## src/rtl/tile_power_pkg.sv

```systemverilog
// Shared types and helpers for the tile power governor: FSM states, widths,
// level-to-frequency mapping and a saturating counter increment.
package tile_power_pkg;

  localparam int POWER_W = 17;
  localparam int LEVEL_W = 4;

  typedef enum logic [2:0] {
    ST_IDLE,
    ST_SAMPLE,
    ST_DECIDE,
    ST_REQUEST,
    ST_SETTLE
  } gov_state_e;

  function automatic logic [15:0] level_to_mhz(input logic [LEVEL_W-1:0] level,
                                               input int fmin, input int fstep);
    return 16'(fmin + int'(level) * fstep);
  endfunction

  function automatic logic [15:0] sat_inc16(input logic [15:0] v);
    return (v == 16'hFFFF) ? v : v + 16'd1;
  endfunction

endpackage

```

## src/rtl/tile_power_governor_averager.sv

```systemverilog
// Fixed-window power averager: sums dynamic+leakage over 2^WINDOW_LOG2 samples,
// pulses done on the last sample and latches the truncated average.
module power_window_averager
  import tile_power_pkg::*;
#(
  parameter int WINDOW_LOG2 = 4
) (
  input  logic               clk,
  input  logic               reset,
  input  logic               clear,
  input  logic               acc_en,
  input  logic [15:0]        dynamic_power_mw,
  input  logic [15:0]        leakage_power_mw,
  output logic               done,
  output logic [POWER_W-1:0] avg_mw
);

  localparam int ACC_W = POWER_W + WINDOW_LOG2;

  logic [POWER_W-1:0]     sample;
  logic [ACC_W-1:0]       acc;
  logic [ACC_W-1:0]       acc_sum;
  logic [WINDOW_LOG2-1:0] cnt;

  assign sample  = {1'b0, dynamic_power_mw} + {1'b0, leakage_power_mw};
  assign acc_sum = acc + ACC_W'(sample);
  assign done    = acc_en && (cnt == '1);

  always_ff @(posedge clk) begin
    if (reset) begin
      acc    <= '0;
      cnt    <= '0;
      avg_mw <= '0;
    end else if (clear) begin
      acc <= '0;
      cnt <= '0;
    end else if (acc_en) begin
      cnt <= cnt + 1'b1;
      if (done) begin
        acc    <= '0;
        avg_mw <= POWER_W'(acc_sum >> WINDOW_LOG2);
      end else begin
        acc <= acc_sum;
      end
    end
  end

endmodule

```

## src/rtl/tile_power_governor.sv

```systemverilog
// Closed-loop DVFS governor for one tile. Optional macro
// TILE_GOV_EMERGENCY_THROTTLE_EN adds a single-sample drop-to-level-0 path.
//   state      | meaning
//   ST_IDLE    | governor disabled, holding current level
//   ST_SAMPLE  | accumulating one averaging window
//   ST_DECIDE  | compare window average with budget and hysteresis band
//   ST_REQUEST | new frequency offered, waiting for freq_req_ready
//   ST_SETTLE  | ignoring power while the new frequency settles
module tile_power_governor
  import tile_power_pkg::*;
#(
  parameter int WINDOW_LOG2   = 4,
  parameter int NUM_LEVELS    = 8,
  parameter int FMIN_MHZ      = 200,
  parameter int FSTEP_MHZ     = 100,
  parameter int INIT_LEVEL    = 7,
  parameter int HYST_MW       = 50,
  parameter int SETTLE_CYCLES = 32
) (
  input  logic               clk,
  input  logic               reset,
  input  logic               enable,
  input  logic [15:0]        power_budget_mw,
  input  logic [15:0]        dynamic_power_mw,
  input  logic [15:0]        leakage_power_mw,
  output logic               freq_req_valid,
  input  logic               freq_req_ready,
  output logic [15:0]        freq_req_mhz,
  output logic [15:0]        current_freq_mhz,
  output logic [LEVEL_W-1:0] current_level,
  output logic [POWER_W-1:0] avg_power_mw,
  output logic               throttled,
  output logic [15:0]        over_budget_count
);

  localparam int                 SETTLE_W = $clog2(SETTLE_CYCLES + 1);
  localparam logic [LEVEL_W-1:0] INIT_LVL = LEVEL_W'(INIT_LEVEL);
  localparam logic [LEVEL_W-1:0] MAX_LVL  = LEVEL_W'(NUM_LEVELS - 1);

  gov_state_e          state, state_nxt;
  logic [LEVEL_W-1:0]  level, level_nxt, target, target_nxt;
  logic [SETTLE_W-1:0] settle_cnt, settle_nxt;
  logic [15:0]         obc, obc_nxt;
  logic                win_clear, win_acc, win_done;
  logic                emergency, over_budget, under_band;

  power_window_averager #(.WINDOW_LOG2(WINDOW_LOG2)) u_avg (
    .clk              (clk),
    .reset            (reset),
    .clear            (win_clear),
    .acc_en           (win_acc),
    .dynamic_power_mw (dynamic_power_mw),
    .leakage_power_mw (leakage_power_mw),
    .done             (win_done),
    .avg_mw           (avg_power_mw)
  );

`ifdef TILE_GOV_EMERGENCY_THROTTLE_EN
  logic [POWER_W-1:0] spike;
  assign spike     = {1'b0, dynamic_power_mw} + {1'b0, leakage_power_mw};
  assign emergency = ((state == ST_SAMPLE) || (state == ST_SETTLE)) &&
                     (spike > {power_budget_mw, 1'b0});
`else
  assign emergency = 1'b0;
`endif

  // Signed band: a budget below HYST_MW makes the threshold negative, so no step-up.
  assign over_budget = avg_power_mw > {1'b0, power_budget_mw};
  assign under_band  = int'(avg_power_mw) < (int'(power_budget_mw) - HYST_MW);

  always_ff @(posedge clk) begin
    if (reset) begin
      state      <= ST_IDLE;
      level      <= INIT_LVL;
      target     <= INIT_LVL;
      settle_cnt <= '0;
      obc        <= '0;
    end else begin
      state      <= state_nxt;
      level      <= level_nxt;
      target     <= target_nxt;
      settle_cnt <= settle_nxt;
      obc        <= obc_nxt;
    end
  end

  always_comb begin
    state_nxt  = state;
    level_nxt  = level;
    target_nxt = target;
    settle_nxt = settle_cnt;
    obc_nxt    = obc;
    win_clear  = (state != ST_SAMPLE);
    win_acc    = (state == ST_SAMPLE) && enable;
    case (state)
      ST_IDLE: if (enable) state_nxt = ST_SAMPLE;
      ST_SAMPLE, ST_SETTLE: begin
        if (!enable) begin
          state_nxt = ST_IDLE;
        end else if (emergency) begin
          win_clear = 1'b1;
          win_acc   = 1'b0;
          obc_nxt   = sat_inc16(obc);
          if (level != '0) begin
            target_nxt = '0;
            state_nxt  = ST_REQUEST;
          end else begin
            state_nxt = ST_SAMPLE;
          end
        end else if (state == ST_SAMPLE) begin
          if (win_done) state_nxt = ST_DECIDE;
        end else if (settle_cnt == '0) begin
          state_nxt = ST_SAMPLE;
        end else begin
          settle_nxt = settle_cnt - 1'b1;
        end
      end
      ST_DECIDE: begin
        if (!enable) begin
          state_nxt = ST_IDLE;
        end else if (over_budget) begin
          obc_nxt = sat_inc16(obc);
          if (level != '0) begin
            target_nxt = level - 1'b1;
            state_nxt  = ST_REQUEST;
          end else begin
            state_nxt = ST_SAMPLE;
          end
        end else if (under_band && (level < MAX_LVL)) begin
          target_nxt = level + 1'b1;
          state_nxt  = ST_REQUEST;
        end else begin
          state_nxt = ST_SAMPLE;
        end
      end
      // An offered request is never withdrawn; enable only matters after acceptance.
      ST_REQUEST: begin
        if (freq_req_ready) begin
          level_nxt  = target;
          settle_nxt = SETTLE_W'(SETTLE_CYCLES);
          state_nxt  = enable ? ST_SETTLE : ST_IDLE;
        end
      end
      default: state_nxt = ST_IDLE;
    endcase
  end

  assign freq_req_valid    = (state == ST_REQUEST);
  assign current_freq_mhz  = level_to_mhz(level, FMIN_MHZ, FSTEP_MHZ);
  assign freq_req_mhz      = freq_req_valid ? level_to_mhz(target, FMIN_MHZ, FSTEP_MHZ)
                                            : current_freq_mhz;
  assign current_level     = level;
  assign throttled         = (level < INIT_LVL);
  assign over_budget_count = obc;

endmodule

```

## config.mk

```make
export PLATFORM = asap7
export DESIGN_NAME = tile_power_governor
export DESIGN_NICKNAME = d
export VERILOG_FILES = /design/src/rtl/tile_power_pkg.sv /design/src/rtl/tile_power_governor_averager.sv /design/src/rtl/tile_power_governor.sv
export SDC_FILE = /design/constraint.sdc
export NUM_CORES = 1
export LEC_CHECK = 0
export ABC_AREA = 1
export CAP_MARGIN = 15
export CORE_ASPECT_RATIO = 0.6
export CORE_MARGIN = 1
export CORE_UTILIZATION = 32
export CORNER = TC
export CTS_CLUSTER_SIZE = 30
export DETAILED_ROUTE_END_ITERATION = 12
export DONT_BUFFER_PORTS = 1
export HOLD_SLACK_MARGIN = 2.0
export PLACE_DENSITY = 0.52
export SETUP_SLACK_MARGIN = 15.0
export SLEW_MARGIN = 25
export SYNTH_ARGS = -nofsm -noshare
export SYNTH_HDL_FRONTEND = slang
export SYNTH_HIERARCHICAL = 1
export SYNTH_MINIMUM_KEEP_SIZE = 0
export SYNTH_SLANG_ARGS = --single-unit
```

## constraint.sdc

```tcl
# times in ps, capacitances in fF
create_clock -name clk -period 396 [get_ports clk]
set_clock_uncertainty 5 [all_clocks]
set_input_delay 79.2 -clock clk [delete_from_list [all_inputs] [get_ports clk]]
set_output_delay 79.2 -clock clk [all_outputs]
set_load 3 [all_outputs]
```

# Word-level counts from Yosys, hierarchy flattened
# Cells that the tools add are included.
[word_totals] regBits=75 in_bits=52 out_inout_bits=71 word_cells=78
[classes] addsub=10 mul=2 magnitude_cmp=3 n_eq_ne=15 muxes=22 bitwise_logic=2 reduce_logical=16
[op_table] op="2-to-1 mux 3 bit" count=9
[op_table] op="adder 8 x 11 -> 12 bit, first input constant" count=2
[op_table] op="2-to-1 mux 6 bit" count=4
[op_table] op="adder 21 x 17 -> 21 bit" count=1
[op_table] op="2-to-1 mux 21 bit" count=1
[op_table] op="< comparator 18 x 17 -> 1 bit" count=1
[op_table] op="multiplier 4 x 5 -> 9 bit, second input constant" count=2
[op_table] op="adder 16 x 16 -> 17 bit" count=1
[op_table] op="> comparator 17 x 16 -> 1 bit" count=1
[op_table] op="subtractor 16 x 6 -> 17 bit, second input constant" count=1
[op_table] op="adder 16 x 1 -> 16 bit, second input constant" count=1
[op_table] op="== test 16 bit, second input constant" count=1
[op_table] op="2-to-1 mux 12 bit" count=1
[op_table] op="2-to-1 mux 4 bit" count=3
[op_table] op="one-hot mux 3 bit (4 select lines)" count=1
[op_table] op="one-hot mux 6 bit (2 select lines)" count=1
[op_table] op="AND reduction 4 bit" count=3
[op_table] op="adder 4 x 1 -> 4 bit, second input constant" count=2
[op_table] op="!= test 2 bit, second input constant" count=4
[op_table] op="== test 3 x 2 -> 1 bit, second input constant" count=2
[op_table] op="zero test 6 bit" count=1
[op_table] op="subtractor 6 x 1 -> 6 bit, second input constant" count=1
[op_table] op="AND reduction 5 bit" count=1
[op_table] op="== test 4 bit, second input constant" count=1
[op_table] op="other kinds (17)" count=24

# Logic depth before layout (Yosys ltp)
# Gate-level depths: netlist (run 1).
[logic_depth] ltp_word=7 mapped_depth=17 mapped_depth_nobuf=17

# Cells and area by module
# The synthesis (run 1) kept the hierarchy.
[by_module_without_submodules] mod="tile_power_governor" n_inst=1 cells_per_inst=574 area_each_um2=61.630 seq_area_each_um2=9.623
[by_module_without_submodules] mod="power_window_averager" n_inst=1 cells_per_inst=417 area_each_um2=49.674 seq_area_each_um2=12.247

# Worst setup path before layout (run 1)
# OpenSTA, ideal clock, no wires.
[synth_timing] path_kind="input port to flip-flop" startpoint="in power_budget_mw[1]" endpoint="reg target[1]" setup_ps=20.5 arrival_ps=394.9 required_ps=370.5 path_slack_ps=-24.4 path_stages=15 cell_sequence="BUFx6f NOR3x2 OAI21x1 NOR3x2 NAND2x2 NOR2x2 NAND2x2 OAI21x1 AOI21x1 NOR2x2 NAND2x1 NOR2x1 OAI21x1 NAND2x1 NAND2x2"
[synth_via] elab_chain_cells=5 elab_cells_between_ends=8 cone_classes="add/sub (1); order compare (2); eq/ne (1); mux (1); reduce/logical (3)"
[synth_lines] element="from (decl)" line_no="tile_power_governor.sv:23" source="input logic [15:0] power_budget_mw,"
[synth_lines] element="subtractor 16 x 6 -> 17 bit" line_no="tile_power_governor.sv:69" source="assign under_band = int'(avg_power_mw) < (int'(power_budget_mw) - HYST_MW);"
[synth_lines] element="< comparator 18 x 17 -> 1 bit" line_no="tile_power_governor.sv:69"
[synth_lines] element="logical AND 1 bit" line_no="tile_power_governor.sv:129" source="end else if (under_band && (level < MAX_LVL)) begin"
[synth_lines] element="nonzero test 2 bit (no line)"
[synth_lines] element="AND reduction 4 bit (no line)"
[synth_lines] element="to (signal assigned)" line_no="tile_power_governor.sv:81" source="target <= target_nxt;"
[synth_lines] element="to (decl)" line_no="tile_power_governor.sv:41" source="logic [LEVEL_W-1:0] level, level_nxt, target, target_nxt;"
# Parallel ways exist; a longest one is shown, timed or not.
# A chain may end at the register's enable or synchronous reset.

# Worst setup path after layout (run 1)
[layout_timing] startpoint="reg obc[1] (netlist: over_budget_count[1])" endpoint="reg obc[9] (netlist: over_budget_count[9])"
[layout_via] elab_chain_cells=3 elab_cells_between_ends=4 cone_classes="add/sub (1); eq/ne (1); bitwise (1); reduce/logical (1)"
[layout_lines] element="from (decl)" line_no="tile_power_governor.sv:43" source="logic [15:0] obc, obc_nxt;"
[layout_lines] element="from (signal assigned)" line_no="tile_power_governor.sv:83" source="obc <= obc_nxt;"
[layout_lines] element="parallel branches: the longest is 3 deep, another holds adder 16 x 1 -> 16 bit"
# Several ways; the timed one is not identified.

==> impl_results.md, run 1 <==
- Max_slew headroom: 0.651
- Yosys top cell by area: DFFHQNx1
- Crit-path max cell delay: 63 ps
- Yosys cell types: 45
- First-pass GRT wire length: 3730 um
- Warnings from Yosys: 33
- Critical Path Start: over_budget_count[1]
- Crit-path leading delay family: simple AND/OR/NAND/NOR gates
- Reg clk slew, reported paths: 17 ps
- PnR worst setup slack: 10.7 ps
- Setup TNS: 0 ps
- Internal: 533 uW
- Hold_sp: reset
- Most common flop cell mapped by yosys: DFFHQNx1
- All-layer global routing usage: 0.0684
- Critical path class: reg -> reg
- Unrepaired setup endpoints after global routing: yes
- Clk network pwr share: 0.242
- Number of global-route vias before repair: 7238
- Status: finished clean
- Post-DRT Antenna Nets: 0
- M2 Wirelength: 1200 um
- Final nets: 1182
- Worst IR Drop VDD: 0.00292 V
- CP arrival: 422 ps
- Final setup fails: 0
- Fmax: 2600 MHz
- DRC: 0
- Post-layout util: 0.369
- Die X: 26.1 um
- Core area: 344 sq um
- Flop2flop setup slack: 11 ps
- Final WL: 2420 um
- Avg Inst Size Synth: 0.112 sq um
- Share of the synthesized area in the top cell type: 0.196
- Worst endpoint required time: 433 ps
- Clk buf depth: 2
- Gate Count Post-Synth: 991
- Vias: 8063
- Placed Instances: 1159
- Drt pass-1 iters: 4
- Non-filler cells, final: 1223
- Starting DRC count in detailed routing: 123
- Crit Reg-Reg Startpoint: over_budget_count[1]
- Avg WL per Cell: 1.97 um
- Die area: 429 sq um
- CP Buf/Inv Count: 1
- Ant. Diodes: 0
- Async S/R FF share, synth: 0
- Power Density: 6820 mW/mm^2
- Tot Pwr: 865 uW
- Lkg Pwr: 0.125 uW
- Aggregate global routing overflow: 0
- Slew Limit Fails: 0
- IO Pins: 123
- Final Hold Fails: 0
- M4 WL: 181 um
- Period minus WS final: 385 ps
- Max-Cap Viols: 0
- Area grow syn2layout: 13.9%
- Share of layout cells above drive strength 1: 0.350
- DP Wirelength: 2030 um
- Rows: 53
- CTS tree: built
- Num CTS Buffers: 9
- WL M3: 922 um
- Clock latency on the worst-skew pair: 55 ps
- Sequential Power Share: 0.302
- CP Max Fanout: 6
- Clock tree sinks: 75
- Slowest CP cell: DFFHQNx1
- Worst Tran Pin Value: 112 ps
- Max Used Layer: M5
- Setup crit end kind: flop
- Filler cells: 1720
- Sw Share: 0.383
- Largest cells by area after synthesis: DFFHQNx1, AOI21x1, NOR2x1, NAND2x1, OAI21x1
- Port bufs: 0
- H-tree levels: 3
- Initial Util: 0.324
- Pre-CTS setup slack: -31.1 ps
- Routability cong.: 0.580
- Final Cycle Share: 0.973
- CTS Hold Bufs: 0
- Cell Chain, Critical Path: NOR2x2, NAND2x2, NOR2x2, NAND2x2, NOR2x2, AND3x4, NAND2x2, NOR2x2, NAND2x2, NOR2x2, AND3x2, AOI21x1, BUFx3, AND2x2, OA21x2
- Combinational share of power: 0.456
- Die Y: 16.4 um
- Startpoint types: flop
- Synthesized area: 111 sq um
- Vias/cell: 6.59
- CP most frequent cell: NOR2x2
- HP Class: in -> reg
- Net switching power: 331 uW
- Pin count of the biggest net entering global routing: 36
- Register area share after synthesis: 0.196
- Clk root buf: BUFx8
- Seq cells post-synth: 75
-- placed cells by master (no fill, tap or decap), drive strengths merged, types with 24 or more instances in the layout --
| cell | netlist | layout |
|---|---|---|
| NOR2 | 120 | 120 |
| AOI21 | 96 | 96 |
| OA21 | 35 | 35 |
| BUF | 46 | 155 |
| DFFHQN | 75 | 75 |
| AND2 | 39 | 39 |
| INV | 185 | 189 |
| AND3 | 24 | 24 |
| XOR2 | 38 | 38 |
| AO21 | 51 | 51 |
| OAI21 | 67 | 67 |
| NAND2 | 108 | 108 |
-- metal layers --
layer  vias up  track usage
M1        3293            -
M2        4313        0.192
M3         350        0.106
M4         107       0.0187
M5           0       0.0202
M6           0            0
M7           -            0
-- state kept, by name, indices dropped and copies added, names as in the netlist --
name	flops
u_avg/acc	21
current_level	4
target	4
u_avg/cnt	4
u_avg/avg_mw	17
state	3
settle_cnt	6
over_budget_count	16
-- repair_timing --
action                                  4_1_cts  5_1_grt
gates resized for setup                      15       16
setup buffers                                25       25
endpoints found under the setup margin       50       42
pin swaps                                    26       37
-- worst reg2reg max path, stage delays in order (launching register included) --
cell	delay, ps
DFFHQNx1	63
NOR2x2	21
NAND2x2	18
NOR2x2	17
NAND2x2	19
NOR2x2	14
AND3x4	29
NAND2x2	15
NOR2x2	16
NAND2x2	19
NOR2x2	13
AND3x2	22
AOI21x1	27
BUFx3	33
AND2x2	22
OA21x2	20
-- through the flow --
stage	cell area (sq um)	hold WS, ps
3_3_place_gp	119	48.8
2_1_floorplan	113	46.4
5_1_grt	127	12.6
6_report	127	17.2
4_1_cts	124	11.8
3_5_place_dp	119	48.2
-- cells by family (layout without fill, tap and decap cells) --
logic type | after synthesis | in the layout | synth area share
buffers and inverters | 231 | 344 | 0.119
adder cells (fa/ha/maj) | 20 | 20 | 0.0347
AO/OA/AOI/OAI | 274 | 274 | 0.273
AND/OR/NAND/NOR | 333 | 333 | 0.293
flip-flops | 75 | 75 | 0.196
other | 1 | 14 | 0.000393
XOR/XNOR | 57 | 57 | 0.0825
-- cell type report --
| type | count | area [sq um] | share of cell area |
|---|---|---|---|
| tie cells | 14 | 0.612 | 0.00483 |
| clock buffers | 11 | 2.22 | 0.0175 |
| clock inverters | 4 | 0.365 | 0.00288 |
| well taps | 106 | 3.09 | 0.0244 |
| inverters | 185 | 8.70 | 0.0687 |
| multi-input cells | 684 | 77.1 | 0.608 |
| repair buffers | 144 | 12.8 | 0.101 |
| flip-flops and latches | 75 | 21.9 | 0.173 |
-- path summary, 6_finish.rpt --
path / end / depth (start not counted)
worst min-delay path: over_budget_count[14] / 1
worst min register to register: over_budget_count[4] / 1
worst max register to register: over_budget_count[9] / 15
worst max-delay path: over_budget_count[9] / 15
-- power by group through the flow --
stage          Combinational (uW)  Sequential, uW  Clock (uW)
2_1_floorplan                 342             267           0
3_3_place_gp                  377             269           0
3_5_place_dp                  378             269           0
4_1_cts                       385             261         214
5_1_grt                       414             262         221
6_report                      394             261         209
-- cell usage after synthesis, types with 7 or more instances --
cell,instances
INVx2,11
NOR2x2,9
NAND2x1,94
NAND2x2,14
AND2x2,36
INVx1,172
XOR2x2,37
DFFHQNx1,75
OAI21x1,67
FAx1,17
OA21x2,35
AO21x1,51
AND3x1,21
OR3x1,7
AOI21x1,96
NOR2x1,111
BUFx2,29
OR2x2,13
AO22x1,10
XNOR2x2,17
Note: power is estimated with default switching activity, not from simulation.
==> run 2: changes to the inputs <==
Settings changed: SETUP_SLACK_MARGIN 15.0 to 20.0.
==> impl_results.md, run 2 (synthesis results as in run 1) <==
- Num CTS Buffers: 9 (unchanged)
- Final setup fails: 0 (unchanged)
- Critical path class: reg -> reg (unchanged)
- Final Hold Fails: 0 (unchanged)
- Share of layout cells above drive strength 1: 0.352 (was 0.350)
- Max_slew headroom: 0.649 (was 0.651)
- Net switching power: 341 uW (was 331 uW)
- CTS Hold Bufs: 0 (unchanged)
- Port bufs: 0 (unchanged)
- Initial Util: 0.324 (unchanged)
- Routability cong.: 0.584 (was 0.580)
- Core area: 344 sq um (unchanged)
- Final Cycle Share: 0.975 (was 0.973)
- Period minus WS final: 386 ps (was 385 ps)
- DRC: 0 (unchanged)
- Unrepaired setup endpoints after global routing: yes (unchanged)
- CP Max Fanout: 7 (was 6)
- Sequential Power Share: 0.299 (was 0.302)
- Status: finished clean (unchanged)
- Post-DRT Antenna Nets: 0 (unchanged)
- CP most frequent cell: NOR2x2 (unchanged)
- Sw Share: 0.391 (was 0.383)
- Die area: 429 sq um (unchanged)
- Crit-path max cell delay: 64 ps (was 63 ps)
- Max-Cap Viols: 0 (unchanged)
- Pin count of the biggest net entering global routing: 36 (unchanged)
- H-tree levels: 3 (unchanged)
- Leading cell type in the layout, fill and taps excluded: INVx1 (unchanged)
- HP Class: in -> reg (unchanged)
- Startpoint types: flop (unchanged)
- DP Wirelength: 2020 um (was 2030 um)
- Setup crit end kind: flop (unchanged)
- Rows: 53 (unchanged)
- Aggregate global routing overflow: 0 (unchanged)
- Die X: 26.1 um (unchanged)
- Worst Tran Pin Value: 112 ps (about the same)
- Slowest CP cell: DFFHQNx1 (unchanged)
- Crit-path leading delay family: simple AND/OR/NAND/NOR gates (unchanged)
- Worst IR Drop VDD: 0.00207 V (was 0.00292 V)
- Final WL: 2420 um (about the same)
- Vias: 8125 (was 8063)
- Ant. Diodes: 0 (unchanged)
- Clock tree sinks: 75 (unchanged)
- Number of global-route vias before repair: 7248 (was 7238)
- Slew Limit Fails: 0 (unchanged)
- Filler cells: 1730 (was 1720)
- Vias/cell: 6.62 (was 6.59)
- IO Pins: 123 (unchanged)
- Avg WL per Cell: 1.97 um (about the same)
- Combinational share of power: 0.455 (was 0.456)
- CP Buf/Inv Count: 1 (unchanged)
- CP arrival: 425 ps (was 422 ps)
- Cell Chain, Critical Path: NOR2x2, NAND2x2, NOR2x2, NAND2x2, NOR2x2, AND3x4, NAND2x2, NOR2x2, NAND2x2, NOR2x2, AND3x2, AOI21x1, BUFx6f, AND2x2, OA21x2 (was NOR2x2, NAND2x2, NOR2x2, NAND2x2, NOR2x2, AND3x4, NAND2x2, NOR2x2, NAND2x2, NOR2x2, AND3x2, AOI21x1, BUFx3, AND2x2, OA21x2)
- Post-layout util: 0.371 (was 0.369)
- All-layer global routing usage: 0.0706 (was 0.0684)
- Drt pass-1 iters: 4 (unchanged)
- CTS tree: built (unchanged)
- Reg clk slew, reported paths: 18 ps (was 17 ps)
- Worst endpoint required time: 435 ps (was 433 ps)
- Power Density: 6840 mW/mm^2 (was 6820 mW/mm^2)
- Clk network pwr share: 0.246 (was 0.242)
- Clock latency on the worst-skew pair: 58 ps (was 55 ps)
- Area grow syn2layout: 14.5% (was 13.9%)
- Clk buf depth: 2 (unchanged)
- Number of flip-flops under the largest register name: 21 (unchanged)
- Starting DRC count in detailed routing: 113 (was 123)
- Internal: 530 uW (was 533 uW)
- Die Y: 16.4 um (unchanged)
- Clk root buf: BUFx8 (unchanged)
- Largest Register: u_avg/acc (unchanged)
- Final nets: 1185 (was 1182)
- Lkg Pwr: 0.126 uW (was 0.125 uW)
- First-pass GRT wire length: 3800 um (was 3730 um)
- Tot Pwr: 872 uW (was 865 uW)
- Fmax: 2590 MHz (was 2600 MHz)
- Commonest cells after routing, fill and taps aside: INVx1, BUFx3, NOR2x1 (unchanged)
-- run 2: worst paths after layout --
check / start / to / slack [ps] / cells past startpoint
worst min-delay path: reset / over_budget_count[14] / 15 / 1
worst max register to register: over_budget_count[0] / over_budget_count[12] / 10 / 15
worst max-delay path: over_budget_count[0] / over_budget_count[12] / 10 / 15
worst min register to register: over_budget_count[4] / over_budget_count[4] / 48 / 1
-- run 2: worst register-to-register path, stage by stage (launching register included) --
cell and delay (ps):
DFFHQNx1 64, NOR2x2 19, NAND2x2 18, NOR2x2 16, NAND2x2 17, NOR2x2 13
AND3x4 28, NAND2x2 15, NOR2x2 16, NAND2x2 18, NOR2x2 13, AND3x2 22
AOI21x1 35, BUFx6f 32, AND2x2 23, OA21x2 20
-- run 2: per-layer routing --
layer / vias up / track usage / wire length [um]
M3: 372 / 0.104 / 890
M6: 0 / 0 / 0
M7: - / 0 / 0
M5: 0 / 0.0213 / 106
M4: 117 / 0.0246 / 208
M2: 4333 / 0.200 / 1210
M1: 3303 / - / -
-- run 2: layout make-up --
class / count / area, sq um / area share
Inverter: 185 / 8.73 / 0.0685
Sequential cell: 75 / 21.9 / 0.172
Clock inverter: 6 / 1.06 / 0.00835
Multi-Input combinational cell: 684 / 76.8 / 0.603
Tie cell: 14 / 0.612 / 0.00480
Tap cell: 106 / 3.09 / 0.0242
Timing Repair Buffer: 147 / 13.2 / 0.104
Clock buffer: 10 / 2.01 / 0.0158
-- run 2: power by group through the flow --
stage	Combinational, uW	Clock [uW]	Sequential [uW]
floorplan	342	0	267
global placement	379	0	270
detailed placement	379	0	270
CTS	388	220	261
global route	419	228	261
finish	397	214	261
-- run 2: metrics by stage --
step	hold WS (ps)	TNS [ps]	area [sq um]	std cells	worst slack [ps]
finish	14.6	0	127	1227	10.0
floorplan	46.4	-115	113	1004	-20.3
CTS	8.96	0	125	1207	7.13
detailed placement	48.3	-454	119	1161	-29.7
global placement	47.9	-429	119	1161	-28.5
global route	10.9	-35.4	127	1227	-6.46
-- run 2: timing repair --
action	in CTS	in global routing
resized for setup	20	17
endpoints found under the setup margin	54	54
pin swaps	38	46
gates cloned	2	0
setup buffers	28	20
==> run 3: changes to the inputs <==
Settings changed: SYNTH_HIERARCHICAL 1 to default, SYNTH_MINIMUM_KEEP_SIZE 0 to default.
==> impl_results.md, run 3 <==
- Status: finished, violations left (was finished clean)
- Violated checks: setup timing
- Max-Cap Viols: 0 (unchanged)
- Area grow syn2layout: 15.3% (was 14.5%)
- Register area share after synthesis: 0.214 (was 0.196)
- Lkg Pwr: 0.114 uW (was 0.126 uW)
- Drt pass-1 iters: 4 (unchanged)
- Adder-cell area share of the yosys netlist: 0.0458 (was 0.0347)
- Design area: 118 sq um (was 127 sq um)
- Yosys cell types: 42 (was 45)
- H-tree levels: 3 (unchanged)
- Post-layout util: 0.379 (was 0.371)
- Clk root buf: BUFx8 (unchanged)
- Seq cells post-synth: 75 (unchanged)
- Aggregate global routing overflow: 0 (unchanged)
- Pin count of the biggest net entering global routing: 29 (was 36)
- CP Max Fanout: 3 (was 7)
- Final WL: 2330 um (was 2420 um)
- Worst endpoint required time: 434 ps (was 435 ps)
- CP most frequent cell: AO21x1 (was NOR2x2)
- Largest Register: u_avg.acc (was u_avg/acc)
- Worst IR Drop VDD: 0.00274 V (was 0.00207 V)
- Avg Inst Size Synth: 0.112 sq um (about the same)
- Die Y: 15.8 um (was 16.4 um)
- Final nets: 1090 (was 1185)
- Critical path class: reg -> reg (unchanged)
- Clk network pwr share: 0.293 (was 0.246)
- Crit-path max cell delay: 56 ps (was 64 ps)
- Cell Chain, Critical Path: INVx2, FAx1, BUFx3, XOR2x2, NOR2x1, AOI21x1, FAx1, AO21x1, AO21x1, AO21x1, AO21x1, XOR2x2, AO21x1, AND2x2 (was NOR2x2, NAND2x2, NOR2x2, NAND2x2, NOR2x2, AND3x4, NAND2x2, NOR2x2, NAND2x2, NOR2x2, AND3x2, AOI21x1, BUFx6f, AND2x2, OA21x2)
- Final Cycle Share: 1.08 (was 0.975)
- DRC: 0 (unchanged)
- Initial Util: 0.329 (was 0.324)
- Power Density: 7270 mW/mm^2 (was 6840 mW/mm^2)
- PnR worst setup slack: -32.3 ps (was 10.0 ps)
- Clock latency on the worst-skew pair: 56 ps (was 58 ps)
- Share of layout cells above drive strength 1: 0.347 (was 0.352)
- Routability cong.: 0.545 (was 0.584)
- Compound-Gate Fraction of Synth Area: 0.277 (was 0.273)
- Slowest CP cell: DFFHQNx1 (unchanged)
- Leading cell type in the layout, fill and taps excluded: INVx1 (unchanged)
- Period minus WS final: 428 ps (was 386 ps)
- Final Hold Fails: 0 (unchanged)
- Num CTS Buffers: 9 (unchanged)
- Sequential Power Share: 0.293 (was 0.299)
- Largest family of logic cells by synthesized area: compound AO/OA/AOI/OAI gates (was simple AND/OR/NAND/NOR gates)
- DP Wirelength: 1920 um (was 2020 um)
- HP Class: in -> reg (unchanged)
- Vias/cell: 6.75 (was 6.62)
- Number of global-route vias before repair: 6765 (was 7248)
- Crit-path leading delay family: compound AO/OA/AOI/OAI gates (was simple AND/OR/NAND/NOR gates)
- Clock tree sinks: 75 (unchanged)
- Most common flop cell mapped by yosys: DFFHQNx1 (unchanged)
- Reg clk slew, reported paths: 18 ps (about the same)
- CTS tree: built (unchanged)
- Setup crit end kind: flop (unchanged)
- Worst Tran Pin Value: 107 ps (was 112 ps)
- CP arrival: 467 ps (was 425 ps)
- Commonest cells after routing, fill and taps aside: INVx1, BUFx3, NOR2x1 (unchanged)
- Vias: 7582 (was 8125)
- Startpoint types: flop (unchanged)
- Synthesized area: 102 sq um (was 111 sq um)
- CTS Hold Bufs: 0 (unchanged)
- Number of flip-flops under the largest register name: 21 (unchanged)
- Filler cells: 1549 (was 1730)
- Port bufs: 0 (unchanged)
- Pre-CTS setup slack: -74.4 ps (was -29.7 ps)
- Yosys top cell by area: DFFHQNx1 (unchanged)
- Top-count cell post-synth: INVx1 (unchanged)
- Post-synthesis xor/xnor area fraction: 0.0786 (was 0.0825)
- All-layer global routing usage: 0.0720 (was 0.0706)
- Final setup fails: 20 (was 0)
- Fmax: 2330 MHz (was 2590 MHz)
- Warnings from Yosys: 1 (was 33)
- Internal: 565 uW (was 530 uW)
- Rows: 50 (was 53)
- Post-synthesis simple-gate area fraction: 0.273 (was 0.293)
- Core area: 311 sq um (was 344 sq um)
- Net switching power: 292 uW (was 341 uW)
- Sw Share: 0.341 (was 0.391)
- Synth top cells by count: INVx1, NOR2x1, NAND2x1 (was INVx1, NOR2x1, AOI21x1)
- CP Buf/Inv Count: 2 (was 1)
- IO Pins: 123 (unchanged)
- Share of the synthesized area in the top cell type: 0.214 (was 0.196)
- Max_slew headroom: 0.666 (was 0.649)
- Die X: 25.1 um (was 26.1 um)
- Gate Count Post-Synth: 915 (was 991)
- Slew Limit Fails: 0 (unchanged)
- Clk buf depth: 2 (unchanged)
- Avg WL per Cell: 2.07 um (was 1.97 um)
- Post-DRT Antenna Nets: 0 (unchanged)
- First-pass GRT wire length: 3600 um (was 3800 um)
- Combinational share of power: 0.414 (was 0.455)
- Die area: 397 sq um (was 429 sq um)
- Setup TNS: -417 ps (was 0 ps)
- Starting DRC count in detailed routing: 92 (was 113)
- Ant. Diodes: 0 (unchanged)
- Unrepaired setup endpoints after global routing: yes (unchanged)
- Dpl cell area: 111 sq um (was 119 sq um)
- Largest cells by area after synthesis: DFFHQNx1, AOI21x1, NOR2x1, NAND2x1, INVx1 (was DFFHQNx1, AOI21x1, NOR2x1, NAND2x1, OAI21x1)
- Async S/R FF share, synth: 0 (unchanged)
## run 3: cell count changes after synthesis, moves of 12 or more
cell | previous run | this run
AOI21x1 | 96 | 68
NOR2x1 | 111 | 88
INVx1 | 172 | 151
OAI21x1 | 67 | 46
NAND2x1 | 94 | 76
OR3x1 | 7 | 21
AO21x1 | 51 | 64
AND2x2 | 36 | 48
## run 3: kinds of logic after synthesis
group           count (synthesis)
fa+ha+maj                      25
compound gates                258
flops                          75
buf+inv                       210
other cells                     1
xor+xnor                       50
simple gates                  296
## run 3: layout make-up
class / instances / area, sq um / area share
tie: 14 / 0.612 / 0.00520
tap: 100 / 2.92 / 0.0248
clock inverter: 3 / 0.539 / 0.00458
multi-input combinational: 629 / 69.9 / 0.593
clock buffer: 13 / 2.86 / 0.0243
timing repair buffer: 128 / 11.6 / 0.0983
sequential: 75 / 21.9 / 0.186
inverter: 162 / 7.51 / 0.0637
## run 3: metrics by stage
| step | hold WS, ps | power (uW) | std cells |
|---|---|---|---|
| 6_report | 13.0 | 857 | 1124 |
| 5_1_grt | 10.6 | 888 | 1124 |
| 4_1_cts | 9.93 | 859 | 1109 |
| 3_5_place_dp | 54.9 | 602 | 1082 |
| 3_3_place_gp | 54.4 | 602 | 1082 |
| 2_1_floorplan | 51.6 | 539 | 928 |
## run 3: what timing repair did
item / in CTS / in global routing
resized for setup: 11 / 16
pin swaps: 16 / 30
setup buffers: 11 / 15
endpoints found under the setup margin: 35 / 42
## run 3: worst paths after layout
path	cells past startpoint	slack [ps]	start	end
worst max-delay path	14	-32	u_avg.acc[3]	u_avg.acc[16]
worst min-delay path	1	13	reset	over_budget_count[6]
worst max register to register	14	-32	u_avg.acc[3]	u_avg.acc[16]
worst min register to register	1	55	over_budget_count[4]	over_budget_count[4]
## run 3: power by group through the flow
stage,combinational [uW],sequential (uW),clock (uW)
finish,355,251,251
global route,374,251,263
floorplan,283,256,0
detailed placement,343,259,0
CTS,352,251,256
global placement,343,259,0
## run 3: routing by layer
metal	vias to the layer above	wire length [um]	global-route usage
M7	-	0	0
M6	0	0	0
M5	0	91	0.0169
M4	90	225	0.0303
M3	360	878	0.110
M2	4062	1130	0.199
M1	3070	-	-
## run 3: worst reg2reg max path, stage delays in order (launching register included)
cell      delay [ps]
DFFHQNx1          56
INVx2             12
FAx1              49
BUFx3             27
XOR2x2            34
NOR2x1            13
AOI21x1           17
FAx1              24
AO21x1            29
AO21x1            26
AO21x1            29
AO21x1            24
XOR2x2            34
AO21x1            18
AND2x2            20
